$ cat src/rtl/addsub_sat_pipe.sv
// addsub_sat_pipe: two-stage pipelined saturating add/sub with valid/ready handshake and retire-time flag register
module addsub_sat_pipe #(
  parameter int WIDTH = 16,
  parameter int LO_W = WIDTH / 2
) (
  input  logic             clk,
  input  logic             rst,
  input  logic             in_valid,
  output logic             in_ready,
  input  logic [WIDTH-1:0] a_in,
  input  logic [WIDTH-1:0] b_in,
  input  logic             is_sub,
  input  logic             sat_en,
  input  logic             flag_en,
  output logic             out_valid,
  input  logic             out_ready,
  output logic [WIDTH-1:0] sum_out,
  output logic [2:0]       res_flag,
  output logic [2:0]       flag
);
  localparam int HI_W = WIDTH - LO_W;
  logic             s1_valid_q, s1_valid_d, c_q, c_d, sat_q, sat_d, fen_q, fen_d;
  logic [LO_W-1:0]  lo_q, lo_d;
  logic [HI_W-1:0]  a_hi_q, a_hi_d, b_hi_q, b_hi_d, hi_sum;
  logic             out_valid_q, out_valid_d, ofen_q, ofen_d;
  logic [WIDTH-1:0] sum_q, sum_d, b_x, res;
  logic [2:0]       rflag_q, rflag_d, flag_q, flag_d;
  logic [LO_W:0]    lo_sum;
  logic             s2_adv, acc, ovf;
  always_comb begin
    b_x = is_sub ? ~b_in : b_in;
    lo_sum = {1'b0, a_in[LO_W-1:0]} + {1'b0, b_x[LO_W-1:0]} + {{LO_W{1'b0}}, is_sub};
    s2_adv = s1_valid_q && (!out_valid_q || out_ready);
    in_ready = !s1_valid_q || s2_adv;
    acc = in_valid && in_ready;
    hi_sum = a_hi_q + b_hi_q + {{(HI_W-1){1'b0}}, c_q};
    ovf = (a_hi_q[HI_W-1] == b_hi_q[HI_W-1]) && (hi_sum[HI_W-1] != a_hi_q[HI_W-1]);
    res = ovf && sat_q ? {a_hi_q[HI_W-1], {(WIDTH-1){~a_hi_q[HI_W-1]}}} : {hi_sum, lo_q};
    s1_valid_d = rst ? 1'b0 : acc ? 1'b1 : s2_adv ? 1'b0 : s1_valid_q;
    lo_d = acc ? lo_sum[LO_W-1:0] : lo_q;
    c_d = acc ? lo_sum[LO_W] : c_q;
    a_hi_d = acc ? a_in[WIDTH-1:LO_W] : a_hi_q;
    b_hi_d = acc ? b_x[WIDTH-1:LO_W] : b_hi_q;
    sat_d = acc ? sat_en : sat_q;
    fen_d = acc ? flag_en : fen_q;
    out_valid_d = rst ? 1'b0 : s2_adv ? 1'b1 : out_ready ? 1'b0 : out_valid_q;
    sum_d = rst ? '0 : s2_adv ? res : sum_q;
    rflag_d = rst ? 3'b000 : s2_adv ? {res[WIDTH-1], ovf, res == '0} : rflag_q;
    ofen_d = s2_adv ? fen_q : ofen_q;
    flag_d = rst ? 3'b000 : (out_valid_q && out_ready && ofen_q) ? rflag_q : flag_q;
  end
  always_ff @(posedge clk) begin
    s1_valid_q <= s1_valid_d;
    lo_q <= lo_d;
    c_q <= c_d;
    a_hi_q <= a_hi_d;
    b_hi_q <= b_hi_d;
    sat_q <= sat_d;
    fen_q <= fen_d;
    out_valid_q <= out_valid_d;
    sum_q <= sum_d;
    rflag_q <= rflag_d;
    ofen_q <= ofen_d;
    flag_q <= flag_d;
  end
  assign out_valid = out_valid_q;
  assign sum_out = sum_q;
  assign res_flag = rflag_q;
  assign flag = flag_q;
endmodule

$ cat config.mk
export PLATFORM = asap7
export DESIGN_NAME = addsub_sat_pipe
export DESIGN_NICKNAME = d
export VERILOG_FILES = /design/src/rtl/addsub_sat_pipe.sv
export SDC_FILE = /design/constraint.sdc
export NUM_CORES = 1
export LEC_CHECK = 0
export BUFFER_PORTS_ARGS = -buffer_cell BUFx2_ASAP7_75t_R
export CAP_MARGIN = 40
export CORE_MARGIN = 1
export CORE_UTILIZATION = 50
export CORNER = TC
export CTS_CLUSTER_SIZE = 8
export DETAILED_ROUTE_END_ITERATION = 12
export GPL_ROUTABILITY_DRIVEN = 0
export PLACE_DENSITY = 0.74
export SLEW_MARGIN = 0
export SYNTH_ARGS = -nofsm -noshare
export SYNTH_HDL_FRONTEND = slang
export SYNTH_SLANG_ARGS = --single-unit
$ cat constraint.sdc
# times in ps, capacitances in fF
create_clock -name clk -period 650 [get_ports clk]
set_input_delay 97.5 -clock clk [delete_from_list [all_inputs] [get_ports clk]]
set_output_delay 97.5 -clock clk [all_outputs]
set_load 2 [all_outputs]
==> metrics <==
min-delay worst type=primary input to flop; Critical Path Source Type=flop; DP Cell Count=428; CP dominant cell by count=MAJx2; Cell Area, Placed=46.6 um^2; post-cts resize count=0; Cell variety after synth=31; DR DRC count=0; CTS root buf=BUFx2; Yosys top cell by area=DFFHQNx1; ratio of cells with drive above 1 in the final layout=43.0%; max-slew violations=0; period utilization=75.7%; Initial Util=51.4%; via count=2767; fill cell count=451; CTS sink count=51; RSZ-0062 raised after global routing=false; Worst slew margin=31.9%; CTS tree=done; Yosys top cell area share=35.8%; total track usage=6.85%; Peak supply drop=0.00167 V; Buffers on Ports=62; status=finished, final reports clean; CP max-delay cell=AOI21x1; max_cap viols=0; Setup Buffers After CTS=0; final setup TNS=0 ps; 1st-iter DRT viols=47; FF/Latch Area=14.9 um^2; Top Ports=63; post-place setup slack=148 ps; sequential fraction of the synthesis area=35.8%; Fmax=2030 MHz; diodes inserted=0; fin cells=436; GR Overflow Total=0; Routed WL=661 um; H-tree Lvls=2; worst skew pair latency=58 ps; largest net degree at the start of global routing=34; Yosys reg bits=51; critical path fanouts, max=19; Worst-path clk slew=48 ps; reg2reg setup slack=158 ps; Synth Flop Type=DFFHQNx1; worst-margin pin slew=218 ps; Die ar.=124 um^2; min cycle time layout=492 ps; Die X=11.1 um; Crit Path Category=flop to flop; area of the multi-input gates=23.5 um^2; critical-path cell list=FAx1, MAJx2, MAJx2, AOI211x1, AOI21x1, AND5x1, OA221x2, AO32x2; Syn Std Cell Area=41.6 um^2; row count=33; TritonCTS Buffers=5; vias in the first global route=2572; Worst Skew=6.88 ps; post-synthesis cell count=318; CP Data Required Time=696 ps; routed length per instance=1.52 um; Synth warnings=1; cts hold-fix bufs=0; DPL Wire Length=540 um; PD cells=5560 nW/um^2; ANT nets after route=0; Worst setup EP type=flop; Synth async-reset ratio=0%; core area=80.8 um^2; CP Data Arrival Time=539 ps; area growth from synthesis to layout=14.8%; Setup Viol. Count Final=0; Hold Vio Cnt, Final=0; setup ws final=158 ps; Clock Tree Buf Depth=2; fin nets=417; DRT Pass-1 Iters=2; Leakage=38.2 nW; Synth Net Count=365; slowest stage delay, CP=108 ps; Syn Area/Cell=0.131 um^2; first-pass GRT wire length=1.13 mm; final instance area=47.7 um^2; synth top area cells=DFFHQNx1 (36%), AO21x1 (7.6%), OA211x2 (6.2%); Vias/cell=6.35; Die Y=11.1 um
-- registers in the layout (all words and copies together) (netlist names) --
name        flops
b_hi_q          8
lo_q            8
flag            3
c_q             1
s1_valid_q      1
sum_out        16
out_valid       1
fen_q           1
res_flag        2
a_hi_q          8
ofen_q          1
sat_q           1
-- per-stage QoR --
step	util (%)	hold slack [ps]	power, W
2_1_floorplan	-	54.1	0.000202
3_3_place_gp	57.7	57.3	0.000215
3_5_place_dp	57.7	57.9	0.000216
4_1_cts	58.7	42.4	0.000266
5_1_grt	59.0	41.2	0.000274
6_report	59.0	42.5	0.000265
-- logic make-up (layout without fill, tap and decap cells) --
group | Yosys count | count (layout) | share of synthesized area (%)
compound gates | 86 | 86 | 21.6
simple gates | 74 | 74 | 16.1
buf+inv | 59 | 111 | 7.75
flops | 51 | 51 | 35.8
xor+xnor | 30 | 30 | 11.6
fa+ha+maj | 18 | 18 | 7.09
-- synthesized netlist by cell type, types with 2 or more instances --
library cell and instances:
OAI21x1 2, XNOR2x1 2, FAx1 8, NOR2x1 12
XNOR2x2 14, BUFx2 17, AO21x1 36, OR2x2 5
AND3x1 17, DFFHQNx1 51, OA21x2 14, AND4x1 3
OA211x2 22, INVx1 39, XOR2x2 14, MAJx2 10
NAND2x1 26, AOI21x1 7, AND2x2 5, OR3x1 3
-- routing by layer --
| layer | GRT usage (%) | up-vias | wire, um | part of all wire (%) |
|---|---|---|---|---|
| M2 | 15.2 | 1451 | 264 | 40 |
| M5 | 2.37 | 0 | 30 | 4.5 |
| M6 | 0 | 0 | 0 | 0 |
| M7 | 0 | - | 0 | 0 |
| M1 | - | 1135 | - | - |
| M3 | 13.2 | 145 | 307 | 46 |
| M4 | 2.84 | 36 | 60 | 9.1 |
-- critical path: cells and delay by family (launching register included) --
| kind | cells | cell delay (ps) |
|---|---|---|
| AOI/OAI and AO/OA | 4 | 237 |
| DFF | 1 | 71 |
| adders and majority gates | 3 | 112 |
| and+or+nand+nor | 1 | 60 |
-- area by class of cell --
cell class	instances	area share, %
multi-input combinational	208	49.2
sequential	51	31.2
timing repair buffer	63	9.91
tap	66	4.04
inverter	41	3.85
clock buffer	6	1.68
clock inverter	1	0.153
-- path summary, 6_finish.rpt --
kind	startpoint	to	cells after the start
min reg2reg	lo_q[7]$_DFFE_PP_	lo_q[7]$_DFFE_PP_	1
min	rst	s1_valid_q$_SDFFE_PP0P_	2
max	a_hi_q[0]$_DFFE_PP_	res_flag[0]$_SDFFE_PP0P_	8
max reg2reg	a_hi_q[0]$_DFFE_PP_	res_flag[0]$_SDFFE_PP0P_	8
-- cell usage in the layout (no fill, tap or decap), types with 3 or more instances in the layout --
master,Yosys,layout
AND2x2,5,5
AND3x1,17,17
AND4x1,3,3
AO21x1,36,36
AOI21x1,7,7
BUFx2,17,67
DFFHQNx1,51,51
FAx1,8,8
INVx1,39,39
MAJx2,10,10
NAND2x1,26,26
NOR2x1,12,12
OA211x2,22,22
OA21x2,14,14
OR2x2,5,5
OR3x1,3,3
XNOR2x2,14,14
XOR2x2,14,14
-- where the power goes --
part	switching (W)	internal, W	leakage [nW]	total [W]
registers	0.0000107	0.000108	11.6	0.000119
logic	0.0000422	0.0000512	25.5	0.0000934
clock network	0.0000294	0.0000238	1.13	0.0000532
total	0.0000823	0.000183	38.2	0.000265
Power figures use the tool's default switching activity.
